[config.mk]
export PLATFORM = ihp-sg13g2
export DESIGN_NAME = hub75_scan_driver
export DESIGN_NICKNAME = d
export VERILOG_FILES = /design/src/rtl/hub75_scan_driver.sv
export SDC_FILE = /design/constraint.sdc
export NUM_CORES = 1
export LEC_CHECK = 0
export ABC_AREA = 1
export BUFFER_PORTS_ARGS = -buffer_cell sg13g2_buf_4
export CORE_ASPECT_RATIO = 0.75
export CORE_MARGIN = 20
export CORE_UTILIZATION = 48
export DETAILED_ROUTE_END_ITERATION = 8
export HOLD_SLACK_MARGIN = 0.1
export PLACE_DENSITY = 0.71
export SLEW_MARGIN = 20
export SYNTH_ARGS = -nofsm -noshare
export SYNTH_HDL_FRONTEND = slang
export SYNTH_SLANG_ARGS = --single-unit
[constraint.sdc]
create_clock -name clk -period 1.3 [get_ports clk]
set_input_delay 0.195 -clock clk [delete_from_list [all_inputs] [get_ports clk]]
set_output_delay 0.195 -clock clk [all_outputs]
set_load 0.02 [all_outputs]
[src/rtl/hub75_scan_driver.sv]
// HUB75 LED panel scan driver: shifts one row pair of colour data per row period,
// latches it, then lights it for a fixed display time before moving to the next row.
module hub75_scan_driver #(
    parameter int COLS     = 64,
    parameter int ROW_BITS = 5,
    parameter int DIV      = 2,
    parameter int OE_ON    = 256
) (
    input  logic                                          clk,
    input  logic                                          rst_n,
    input  logic                                          enable,
    output logic [ROW_BITS+((COLS>1)?$clog2(COLS):1)-1:0] fb_addr,
    input  logic [5:0]                                    fb_data,
    output logic                                          H75_R1,
    output logic                                          H75_G1,
    output logic                                          H75_B1,
    output logic                                          H75_R2,
    output logic                                          H75_G2,
    output logic                                          H75_B2,
    output logic                                          H75_A,
    output logic                                          H75_B,
    output logic                                          H75_C,
    output logic                                          H75_D,
    output logic                                          H75_E,
    output logic                                          H75_Clk,
    output logic                                          H75_Lat,
    output logic                                          H75_OE,
    output logic                                          frame_start
);

    localparam int COL_BITS = (COLS > 1) ? $clog2(COLS) : 1;
    localparam int CNT_MAX  = (2 * DIV > OE_ON) ? 2 * DIV : OE_ON;
    localparam int CNT_W    = $clog2(CNT_MAX + 1);

    localparam logic [CNT_W-1:0]    SHIFT_LAST = CNT_W'(2 * DIV - 1);
    localparam logic [CNT_W-1:0]    RISE_PREV  = CNT_W'(DIV - 1);
    localparam logic [CNT_W-1:0]    CAPTURE_AT = CNT_W'(1);
    localparam logic [CNT_W-1:0]    LATCH_LAST = CNT_W'(DIV - 1);
    localparam logic [CNT_W-1:0]    DISP_LAST  = CNT_W'(OE_ON - 1);
    localparam logic [COL_BITS-1:0] COL_LAST   = COL_BITS'(COLS - 1);
    localparam logic [COL_BITS-1:0] COL_ZERO   = '0;

    typedef enum logic [2:0] {IDLE, SHIFT, BLANK, LATCH, DISPLAY} state_t;

    state_t                       state_reg;
    logic [CNT_W-1:0]             cnt_reg;
    logic [COL_BITS-1:0]          col_reg;
    logic [ROW_BITS-1:0]          row_reg;
    logic [ROW_BITS+COL_BITS-1:0] fb_addr_reg;
    logic [5:0]                   rgb_reg;
    logic [ROW_BITS-1:0]          row_addr_reg;
    logic                         h75_clk_reg;
    logic                         lat_reg;
    logic                         oe_reg;
    logic                         frame_start_reg;

    logic [ROW_BITS-1:0] row_inc;
    logic [COL_BITS-1:0] col_inc;
    logic [4:0]          row_pins;

    assign row_inc = row_reg + 1'b1;
    assign col_inc = col_reg + 1'b1;

    // Every output is a register loaded one clk ahead, so each state's values
    // are set on the transition into it.
    always_ff @(posedge clk or negedge rst_n) begin
        if (!rst_n) begin
            state_reg       <= IDLE;
            cnt_reg         <= '0;
            col_reg         <= '0;
            row_reg         <= '0;
            fb_addr_reg     <= '0;
            rgb_reg         <= '0;
            row_addr_reg    <= '0;
            h75_clk_reg     <= 1'b0;
            lat_reg         <= 1'b0;
            oe_reg          <= 1'b1;
            frame_start_reg <= 1'b0;
        end else begin
            frame_start_reg <= 1'b0;
            case (state_reg)
                IDLE: begin
                    h75_clk_reg <= 1'b0;
                    lat_reg     <= 1'b0;
                    oe_reg      <= 1'b1;
                    if (enable) begin
                        state_reg   <= SHIFT;
                        cnt_reg     <= '0;
                        col_reg     <= '0;
                        fb_addr_reg <= {row_reg, COL_ZERO};
                    end
                end
                SHIFT: begin
                    // fb_data answers the address issued on clk 0, so it is valid on clk 1
                    if (cnt_reg == CAPTURE_AT) begin
                        rgb_reg <= fb_data;
                    end
                    if (cnt_reg == SHIFT_LAST) begin
                        cnt_reg     <= '0;
                        h75_clk_reg <= 1'b0;
                        if (col_reg == COL_LAST) begin
                            state_reg <= BLANK;
                        end else begin
                            col_reg     <= col_inc;
                            fb_addr_reg <= {row_reg, col_inc};
                        end
                    end else begin
                        cnt_reg     <= cnt_reg + 1'b1;
                        h75_clk_reg <= (cnt_reg >= RISE_PREV);
                    end
                end
                BLANK: begin
                    state_reg       <= LATCH;
                    cnt_reg         <= '0;
                    lat_reg         <= 1'b1;
                    row_addr_reg    <= row_reg;
                    frame_start_reg <= (row_reg == '0);
                end
                LATCH: begin
                    if (cnt_reg == LATCH_LAST) begin
                        state_reg <= DISPLAY;
                        cnt_reg   <= '0;
                        lat_reg   <= 1'b0;
                        oe_reg    <= 1'b0;
                    end else begin
                        cnt_reg <= cnt_reg + 1'b1;
                    end
                end
                DISPLAY: begin
                    if (cnt_reg == DISP_LAST) begin
                        oe_reg  <= 1'b1;
                        cnt_reg <= '0;
                        row_reg <= row_inc;
                        if (enable) begin
                            state_reg   <= SHIFT;
                            col_reg     <= '0;
                            fb_addr_reg <= {row_inc, COL_ZERO};
                        end else begin
                            state_reg <= IDLE;
                        end
                    end else begin
                        cnt_reg <= cnt_reg + 1'b1;
                    end
                end
                default: begin
                    state_reg <= IDLE;
                    oe_reg    <= 1'b1;
                end
            endcase
        end
    end

    for (genvar gi = 0; gi < 5; gi++) begin : g_row_pin
        if (gi < ROW_BITS) begin : g_used
            assign row_pins[gi] = row_addr_reg[gi];
        end else begin : g_tied
            assign row_pins[gi] = 1'b0;
        end
    end

    assign fb_addr = fb_addr_reg;
    assign {H75_R1, H75_G1, H75_B1, H75_R2, H75_G2, H75_B2} = rgb_reg;
    assign {H75_E, H75_D, H75_C, H75_B, H75_A} = row_pins;
    assign H75_Clk     = h75_clk_reg;
    assign H75_Lat     = lat_reg;
    assign H75_OE      = oe_reg;
    assign frame_start = frame_start_reg;

endmodule

==> results of run 1 <==
per-stage QoR:
stage | setup slack [ps] | utilization, % | instances | TNS [ps]
after floorplan | 110 | - | 251 | 0
after global placement | 76.2 | 61.3 | 308 | 0
after detailed placement | 20.1 | 61.3 | 308 | 0
after CTS | 17.6 | 63.6 | 324 | 0
after global routing | -28.6 | 65.0 | 331 | -131
final | 50.8 | 65.0 | 331 | 0
kinds of logic (layout without fill, tap and decap cells):
logic type,after synthesis,in the layout
muxes,6,6
xor gates and xnor gates,9,9
AOI/OAI and AO/OA,32,32
DFF,43,43
and+or+nand+nor,130,130
buffers and inverters,31,111
report_power, final:
part           internal, mW  total (mW)  switching, mW
clock network         0.266       0.558          0.292
logic                0.0167      0.0409         0.0242
registers              1.76        1.76              0
total                  2.04        2.36          0.316
cell usage in the layout (no fill, tap or decap), drive strengths merged:
cell type | synthesis | routed
a21oi | 13 | 13
a221oi | 1 | 1
a22oi | 2 | 2
and2 | 2 | 2
buf | 5 | 80
dfrbpq | 43 | 43
inv | 26 | 31
mux2 | 6 | 6
nand2 | 62 | 62
nand2b | 4 | 4
nand3 | 19 | 19
nand4 | 1 | 1
nor2 | 24 | 24
nor2b | 7 | 7
nor3 | 11 | 11
o21ai | 16 | 16
xnor2 | 9 | 9
cell type report:
| cell class | instances | area, sq um | area share [%] |
|---|---|---|---|
| sequential | 43 | 2110 | 43.7 |
| multi-input combinational | 177 | 1630 | 33.7 |
| timing repair buffer | 71 | 791 | 16.3 |
| inverter | 26 | 143 | 2.96 |
| clock buffer | 9 | 131 | 2.70 |
| clock inverter | 5 | 27.2 | 0.562 |
how the worst max path moves through the flow:
| stage | from | endpoint | slack [ps] | cells past startpoint |
|---|---|---|---|---|
| final | cnt_reg[3] | row_reg[2] | 50 | 9 |
| after global routing | fb_addr[0] | state_reg[1] | -30 | 8 |
| after floorplan | cnt_reg[0] | fb_addr[3] | 110 | 10 |
| after global placement | fb_addr[0] | state_reg[2] | 80 | 8 |
| after detailed placement | cnt_reg[1] | fb_addr[7] | 20 | 10 |
| after CTS | cnt_reg[1] | fb_addr[7] | 20 | 10 |
worst max-delay path, cell delays in order (launching register included):
cell and delay [ps]:
dfrbpq_2 210, nand2_2 60, nor2_2 80, nand3_1 140, nor2b_2 90, nand3_1 140
buf_2 120, nor2_2 160, nand2_1 90, o21ai_1 40
synth_stat cells, types with 2 or more instances:
master,instances
nor2_1,21
nor2b_1,6
nand2_2,3
a21oi_1,13
xnor2_1,9
mux2_1,6
dfrbpq_1,43
a22oi_1,2
nand2_1,59
inv_1,25
nor3_1,10
nand2b_1,4
nand3_1,19
nor2_2,3
and2_1,2
o21ai_1,16
buf_1,2
timing repair:
action,in CTS,in global routing
setup buffers,2,7
endpoints found under the setup margin,7,20
gates resized for setup,0,16
pin swaps,0,7
metal layers:
metal	vias up	GRT usage [%]	share of wire [%]
Metal1	1008	-	-
Metal3	23	10.3	46
Metal2	822	13.7	52
Metal4	0	0	1.6
Metal5	-	0	0
==> results.py, run 1 <==
metrics = {
    "run_status": {
        "outcome": "completed",
    },
    "cts": {
        "clock-sinks": 43,
        "cts_tree": "built",
        "clockRootBuffer": "buf_4",
        "cts_hold_buf": 0,
        "cts-buffers-inserted": 9,
        "cts_max_level": 3,
        "cts_buffer_depth": 2,
        "clock_latency_ps": 230,
        "path_clk_slew_ps": 50,
    },
    "power_and_ir_drop": {
        "power_density_mw_per_mm2": 488,
        "power.total_mw": 2.36,
        "p_leak_nw": 192,
        "vdd_drop_max_mv": 5.01,
    },
    "logic_synthesis": {
        "ys_warn_count": 1,
        "synthMuxAreaShare_pct": 2.79,
        "syn_area_sq_mm": 0.00391,
        "synth-simple-area-share_pct": 27.1,
        "synth_comb_area_leader": "simple AND/OR/NAND/NOR gates",
        "yosysTopAreaCell": "dfrbpq_1",
        "syn_nets": 260,
        "synth_top_area_share_pct": 53.9,
        "ys_seq_area_share_pct": 53.9,
        "postSynthCellCount": 251,
        "synth_cell_types": 25,
        "synth-compound-area-share_pct": 7.66,
        "synthTopCellsByArea": "dfrbpq_1 (54%), nand2_1 (11%), nand3_1 (4.4%)",
        "syn_area_per_cell_sq_um": 15.6,
        "ys_ff_latch": 43,
        "synth_ff_type": "dfrbpq_1",
        "synthXorXnorAreaFrac_pct": 3.34,
    },
    "sta": {
        "whs_ps": 153,
        "min_period_ps": 1250,
        "finalClockSkew_ps": 6.78,
        "drv_fanout": 0,
        "finalSetupViolations": 0,
        "finalCritPeriodShare_pct": 96.1,
        "fmax_mhz": 801,
        "worst_slew_pin_slew_ps": 257,
        "final_hold_viol_count": 0,
        "slew_violations": 0,
        "relSlewSlack_pct": 89.8,
        "rsz0062_at_grt": "true",
    },
    "drt": {
        "wl_per_cell_um": 21.7,
        "postRouteAntennaNets": 0,
        "via_count": 1853,
        "wl_metal2_um": 3770,
        "drc_errors": 0,
        "first_pass_iters": 4,
        "viasPerCell": 5.60,
        "wl_metal4_um": 112,
        "wl_metal3_um": 3310,
        "routed_wirelength_um": 7190,
        "drt_first_iter_violations": 134,
    },
    "global_route": {
        "grt_overflow": 0,
        "grt_pass1_wl_um": 11300,
        "grt_pass1_vias": 1964,
        "grt_usage_pct": 5.88,
        "antenna_found_initial": 0,
        "grt_max_degree": 9,
    },
    "hold_path": {
        "min_to": "rgb_reg[3]",
        "worstHoldPathType": "primary input to flop",
        "worstHoldStart": "fb_data[3]",
        "holdPathStages": 2,
    },
    "cells_and_area": {
        "final_layout_size_suffix_gt1_share_pct": 21.8,
        "finish.instance_area_sq_mm": 0.00484,
        "n_fill_cell": 374,
        "diodes": 0,
        "syn_to_final_growth_pct": 23.8,
        "nets": 337,
        "largest_reg_flops": 11,
    },
    "critical_path": {
        "start_kind": "flop",
        "r2r-start": "cnt_reg[3]",
        "crit_fanout": 7,
        "critPathKind": "flop to flop",
        "end_kind": "flop",
        "r2r_end": "row_reg[2]",
        "r2r_setup_slack_ps": 50,
        "cp.required_ps": 1400,
        "cp.arrival_ps": 1350,
        "r2r_cells": 9,
    },
    "placement": {
        "placed_area_sq_mm": 0.00457,
        "dp_hpwl_um": 5520,
        "port-buffer-count": 34,
        "place_congestion": 0.495,
    },
    "die": {
        "die_y_um": 118,
        "ioPinCount": 35,
        "dieArea_sq_mm": 0.0170,
        "start_util_pct": 52.5,
        "core_sq_mm": 0.00745,
        "row_count": 19,
        "die_x_um": 144,
        "nWellTaps": 0,
    },
    "job": {
        "drv_cap": 0,
    },
}
No activity file was read; power rests on OpenSTA's default activity.
==> run 2, diff against run 1 <==
GPL_ROUTABILITY_DRIVEN = 0   (was unset)
clock period = 1.5 ns   (was 1.3 ns; I/O delays follow)
==> run 2 against run 1 <==
  * Via count shrank 2.1%
  * Clock power shrank 13%
  * Worst hold slack gained 34 ps
  * First-iteration DRC count shrank 8.2%
  * Sequential power shrank 13%
  * Maximum frequency shrank 8.9%
  * Design area shrank 2.6%
  * Sequential share of layout area grew 1.0 points
  * Flip-flop and latch count is the same
  * Global-route usage shrank 0.18 points
  * Critical endpoint is now fb_addr[9]
==> results.py, run 2 (same netlist as run 1, synthesis figures left out) <==
metrics = {
    "cells_and_area": {
        "regArea_sq_mm": 0.00211,
        "layout_common_cells": "nand2_1 (59), buf_4 (44), dfrbpq_1 (43), inv_1 (30), buf_1 (25)",
        "finish.instance_area_sq_mm": 0.00471,
        "n_fill_cell": 378,
        "final_layout_size_suffix_gt1_share_pct": 17.1,
        "final_util_pct": 63.3,
        "diodes": 0,
        "layout_commonest_cell": "nand2_1",
        "syn_to_final_growth_pct": 20.6,
        "multi_input_area_sq_mm": 0.00160,
        "largest_reg_flops": 11,
        "nets": 328,
    },
    "drt": {
        "viasPerCell": 5.64,
        "routed_wirelength_um": 6910,
        "first_pass_iters": 4,
        "drc_errors": 0,
        "postRouteAntennaNets": 0,
        "via_count": 1815,
        "drt_first_iter_violations": 123,
        "wl_per_cell_um": 21.5,
    },
    "power_and_ir_drop": {
        "p_leak_nw": 199,
        "power.total_mw": 2.05,
        "vdd_drop_max_mv": 4.14,
        "power_density_mw_per_mm2": 435,
    },
    "critical_path": {
        "crit_start": "cnt_reg[0]",
        "r2r_cells": 9,
        "crit_fanout": 8,
        "cp.required_ps": 1610,
        "path_cells": "nand2_2 > nor2_2 > nand3_1 > nor2b_2 > nand3_1 > nand2_2 > buf_1 > nand3_1 > nand2_1",
        "critPathKind": "flop to flop",
        "r2r-start": "cnt_reg[0]",
        "max_stage_delay_ps": 240,
        "r2r_setup_slack_ps": 130,
        "cp.arrival_ps": 1480,
        "cpMaxStageDelayCell": "dfrbpq_1",
        "end_kind": "flop",
        "r2r_end": "fb_addr[9]",
        "start_kind": "flop",
        "crit_top_cell": "nand3_1",
    },
    "die": {
        "row_count": 19,
        "die_y_um": 118,
        "nWellTaps": 0,
        "ioPinCount": 35,
        "die_x_um": 144,
        "start_util_pct": 52.5,
        "dieArea_sq_mm": 0.0170,
        "core_sq_mm": 0.00745,
    },
    "cts": {
        "cts_buffer_depth": 2,
        "clockRootBuffer": "buf_4",
        "clock-sinks": 43,
        "cts_max_level": 3,
        "clock_latency_ps": 230,
        "cts_tree": "built",
        "path_clk_slew_ps": 40,
        "cts-buffers-inserted": 9,
    },
    "run_status": {
        "outcome": "completed",
    },
    "global_route": {
        "grt_max_degree": 9,
        "grt_pass1_wl_um": 10900,
        "grt_overflow": 0,
        "grt_usage_pct": 5.70,
        "grt_pass1_vias": 1808,
        "antenna_found_initial": 0,
    },
    "hold_path": {
        "worstHoldPathType": "primary input to flop",
        "holdPathStages": 2,
        "min_to": "rgb_reg[3]",
        "worstHoldStart": "fb_data[3]",
    },
    "sta": {
        "finalSetupViolations": 0,
        "fin_setup_tns_ps": 0,
        "relSlewSlack_pct": 87.6,
        "fmax_mhz": 729,
        "finalCritPeriodShare_pct": 91.4,
        "finalClockSkew_ps": 2.57,
        "slew_violations": 0,
        "worst_slew_pin_slew_ps": 312,
        "min_period_ps": 1370,
        "drv_fanout": 0,
        "final_hold_viol_count": 0,
        "rsz0062_at_grt": "false",
    },
    "placement": {
        "dp_hpwl_um": 5440,
        "port-buffer-count": 34,
        "placed_area_sq_mm": 0.00448,
    },
    "job": {
        "drv_cap": 0,
    },
}
run 2: changes by cell type in the layout (fill, tap and decap cells not counted), sizes merged:
cell,before,now
buf,80,71
run 2: critical path, delay by kind of cell (launching register included):
kind	cells	cell delay [ps]
simple gates	8	880
buf+inv	1	140
flops	1	240
run 2: where the power goes:
part / internal, mW / total, mW / switching (mW)
registers: 1.53 / 1.53 / 0
clock network: 0.230 / 0.488 / 0.258
logic: 0.0154 / 0.0370 / 0.0216
run 2: cell type report:
class | count | share of cell area [%]
clock inverter | 5 | 0.578
clock buffer | 9 | 2.77
inverter | 26 | 3.04
timing repair buffer | 62 | 15.0
multi-input combinational | 177 | 33.9
sequential | 43 | 44.7
run 2: routing by layer:
| layer | part of all wire [%] | wire, um | GRT usage (%) |
|---|---|---|---|
| Metal2 | 50 | 3490 | 12.9 |
| Metal3 | 48 | 3300 | 10.2 |
| Metal4 | 1.7 | 117 | 0 |
| Metal5 | 0 | 0 | 0 |
run 2: timing repair:
item	in CTS	in global routing
endpoints found under the setup margin	0	12
setup buffers	0	10
hold buffers	0	0
gates resized for setup	0	1
run 2: worst max-delay path by stage:
stage,end,depth (start not counted)
2_1_floorplan,fb_addr[3],10
3_3_place_gp,fb_addr[10],11
3_5_place_dp,fb_addr[9],10
4_1_cts,fb_addr[9],10
5_1_grt,fb_addr[1],10
6_report,fb_addr[9],9
run 2: metrics by stage:
step	std cells	hold slack, ps	worst slack (ps)
after floorplan	251	260	310
after global routing	322	166	7.67
after global placement	299	268	143
final	322	187	128
after detailed placement	299	271	36.8
after CTS	313	182	25.3
==> run 3, diff against run 2 <==
CELL_PAD_IN_SITES_DETAIL_PLACEMENT = 1   (was unset)
CELL_PAD_IN_SITES_GLOBAL_PLACEMENT = 1   (was unset)
CORE_UTILIZATION = 40   (was 48)
PLACE_DENSITY = 0.75   (was 0.71)
clock period = 1.2 ns   (was 1.5 ns; I/O delays follow)
==> run 3 against run 2 <==
  * The run now ends with setup timing unresolved
  * First-iteration DRC count shrank 17%
  * Clock power grew 30%
  * Sequential power grew 25%
  * Clock skew grew 9.8 ps
  * Routed wire length grew 25%
  * Count of clock-buffer cells in the layout is the same
  * Global-route usage grew 0.47 points
  * Non-clock buffer count grew 24
==> results.py, run 3 (same netlist as run 1, synthesis figures left out) <==
metrics = {
    "drt": {
        "viasPerCell": 5.53,
        "wl_per_cell_um": 25.0,
        "routed_wirelength_um": 8640,
        "drt_first_iter_violations": 102,
        "postRouteAntennaNets": 0,
        "via_count": 1914,
        "first_pass_iters": 4,
        "drc_errors": 0,
    },
    "die": {
        "die_x_um": 154,
        "start_util_pct": 43.3,
        "row_count": 21,
        "nWellTaps": 0,
        "die_y_um": 126,
        "dieArea_sq_mm": 0.0194,
        "core_sq_mm": 0.00903,
        "ioPinCount": 35,
    },
    "sta": {
        "finalSetupViolations": 1,
        "finalClockSkew_ps": 12.3,
        "rsz0062_at_grt": "true",
        "setup_slack_ps": -13.8,
        "worst_slew_pin_slew_ps": 231,
        "min_period_ps": 1210,
        "fmax_mhz": 824,
        "slew_violations": 0,
        "final_hold_viol_count": 0,
        "finalCritPeriodShare_pct": 101,
        "drv_fanout": 0,
        "relSlewSlack_pct": 90.8,
    },
    "placement": {
        "dp_hpwl_um": 6620,
        "dp.cells": 320,
        "pre_cts_slack_ps": -68.6,
        "port-buffer-count": 34,
        "placed_area_sq_mm": 0.00468,
    },
    "cts": {
        "cts_max_level": 3,
        "cts-buffers-inserted": 9,
        "clock_latency_ps": 230,
        "clock-sinks": 43,
        "path_clk_slew_ps": 50,
        "cts_buffer_depth": 2,
        "clockRootBuffer": "buf_4",
        "cts_tree": "built",
    },
    "critical_path": {
        "crit_fanout": 7,
        "cp.required_ps": 1310,
        "r2r_setup_slack_ps": -10,
        "path_cells": "nand2_2 > nor2_2 > nand3_1 > nor2b_2 > nand3_1 > buf_2 > nor2_2 > buf_1 > o21ai_1",
        "crit_family": "simple AND/OR/NAND/NOR gates",
        "max_stage_delay_ps": 210,
        "cp.arrival_ps": 1320,
        "critPathKind": "flop to flop",
        "r2r_cells": 9,
        "crit_buf_inv": 2,
        "r2r-start": "cnt_reg[2]",
        "crit_start": "cnt_reg[2]",
        "start_kind": "flop",
        "cpMaxStageDelayCell": "dfrbpq_2",
        "r2r_end": "row_reg[4]",
        "end_kind": "flop",
    },
    "global_route": {
        "grt_overflow": 0,
        "grt_usage_pct": 6.17,
        "grt_pass1_wl_um": 13400,
        "grt_max_degree": 9,
        "grt_pass1_vias": 2056,
        "antenna_found_initial": 0,
    },
    "run_status": {
        "violations": "setup timing",
        "outcome": "finished, violations left",
    },
    "hold_path": {
        "min_to": "rgb_reg[0]",
        "worstHoldPathType": "primary input to flop",
        "worstHoldStart": "fb_data[0]",
        "holdPathStages": 2,
    },
    "cells_and_area": {
        "diodes": 0,
        "nets": 352,
        "fin_cells": 346,
        "finish.instance_area_sq_mm": 0.00511,
        "n_fill_cell": 615,
        "syn_to_final_growth_pct": 30.9,
        "largest_reg_flops": 11,
        "final_layout_size_suffix_gt1_share_pct": 29.5,
        "final_util_pct": 56.6,
        "layout_common_cells": "nand2_1 (50), buf_4 (44), dfrbpq_1 (35), buf_1 (33), inv_1 (28)",
        "layout_commonest_cell": "nand2_1",
    },
    "power_and_ir_drop": {
        "power_density_mw_per_mm2": 507,
        "vdd_drop_max_mv": 7.11,
        "p_leak_nw": 242,
    },
    "job": {
        "drv_cap": 0,
    },
}
run 3: cell count changes in the layout (fill, tap and decap cells not counted), moves of 3 or more:
| cell | delta |
|---|---|
| buf_8 | +6 |
| nor2_2 | +6 |
| nor3_1 | -3 |
| nor2_1 | -6 |
| dfrbpq_2 | +8 |
| nor3_2 | +3 |
| nand2_1 | -9 |
| buf_1 | +8 |
| buf_2 | +10 |
| nand2_2 | +9 |
| dfrbpq_1 | -8 |
run 3: metrics by stage:
stage / hold slack (ps) / TNS [ps] / total power, mW
2_1_floorplan: 260 / 0 / 1.94
3_3_place_gp: 269 / 0 / 1.98
3_5_place_dp: 275 / -247 / 1.98
4_1_cts: 128 / 0 / 2.60
5_1_grt: 124 / -1170 / 2.65
6_report: 137 / -13.8 / 2.59
run 3: where the power goes:
group,switching [mW],internal (mW)
clock network,0.346,0.289
registers,0,1.91
logic,0.0284,0.0217
total,0.374,2.22
run 3: final cells by class:
type / instances / area (sq um) / area share (%)
Clock buffer: 9 / 131 / 2.55
Clock inverter: 5 / 27.2 / 0.532
Inverter: 26 / 151 / 2.94
Multi-Input combinational cell: 177 / 1690 / 33.0
Sequential cell: 43 / 2120 / 41.5
Timing Repair Buffer: 86 / 998 / 19.5
run 3: worst reg2reg max path, stage delays in order, from the launching register on:
cell	delay (ps)
dfrbpq_2	210
nand2_2	60
nor2_2	60
nand3_1	110
nor2b_2	80
nand3_1	140
buf_2	130
nor2_2	150
buf_1	120
o21ai_1	50
run 3: timing repair:
action | CTS | global route
pin swaps | 4 | 9
resized for setup | 8 | 37
endpoints found under the setup margin | 9 | 29
hold buffers | 0 | 0
setup buffers | 7 | 9
cloned | 0 | 0
run 3: per-layer routing:
metal   track usage (%)  vias up  wire length (um)
Metal2             15.5      862              4860
Metal3             9.87       16              3720
Metal1                -     1036                 -
Metal5                0        -                 0
Metal4           0.0239        0                60
run 3: how the worst max path moves through the flow:
stage / endpoint / cells past startpoint
2_1_floorplan: fb_addr[3] / 10
3_5_place_dp: fb_addr[6] / 10
4_1_cts: fb_addr[8] / 9
3_3_place_gp: fb_addr[6] / 10
5_1_grt: row_reg[4] / 9
6_report: row_reg[4] / 9
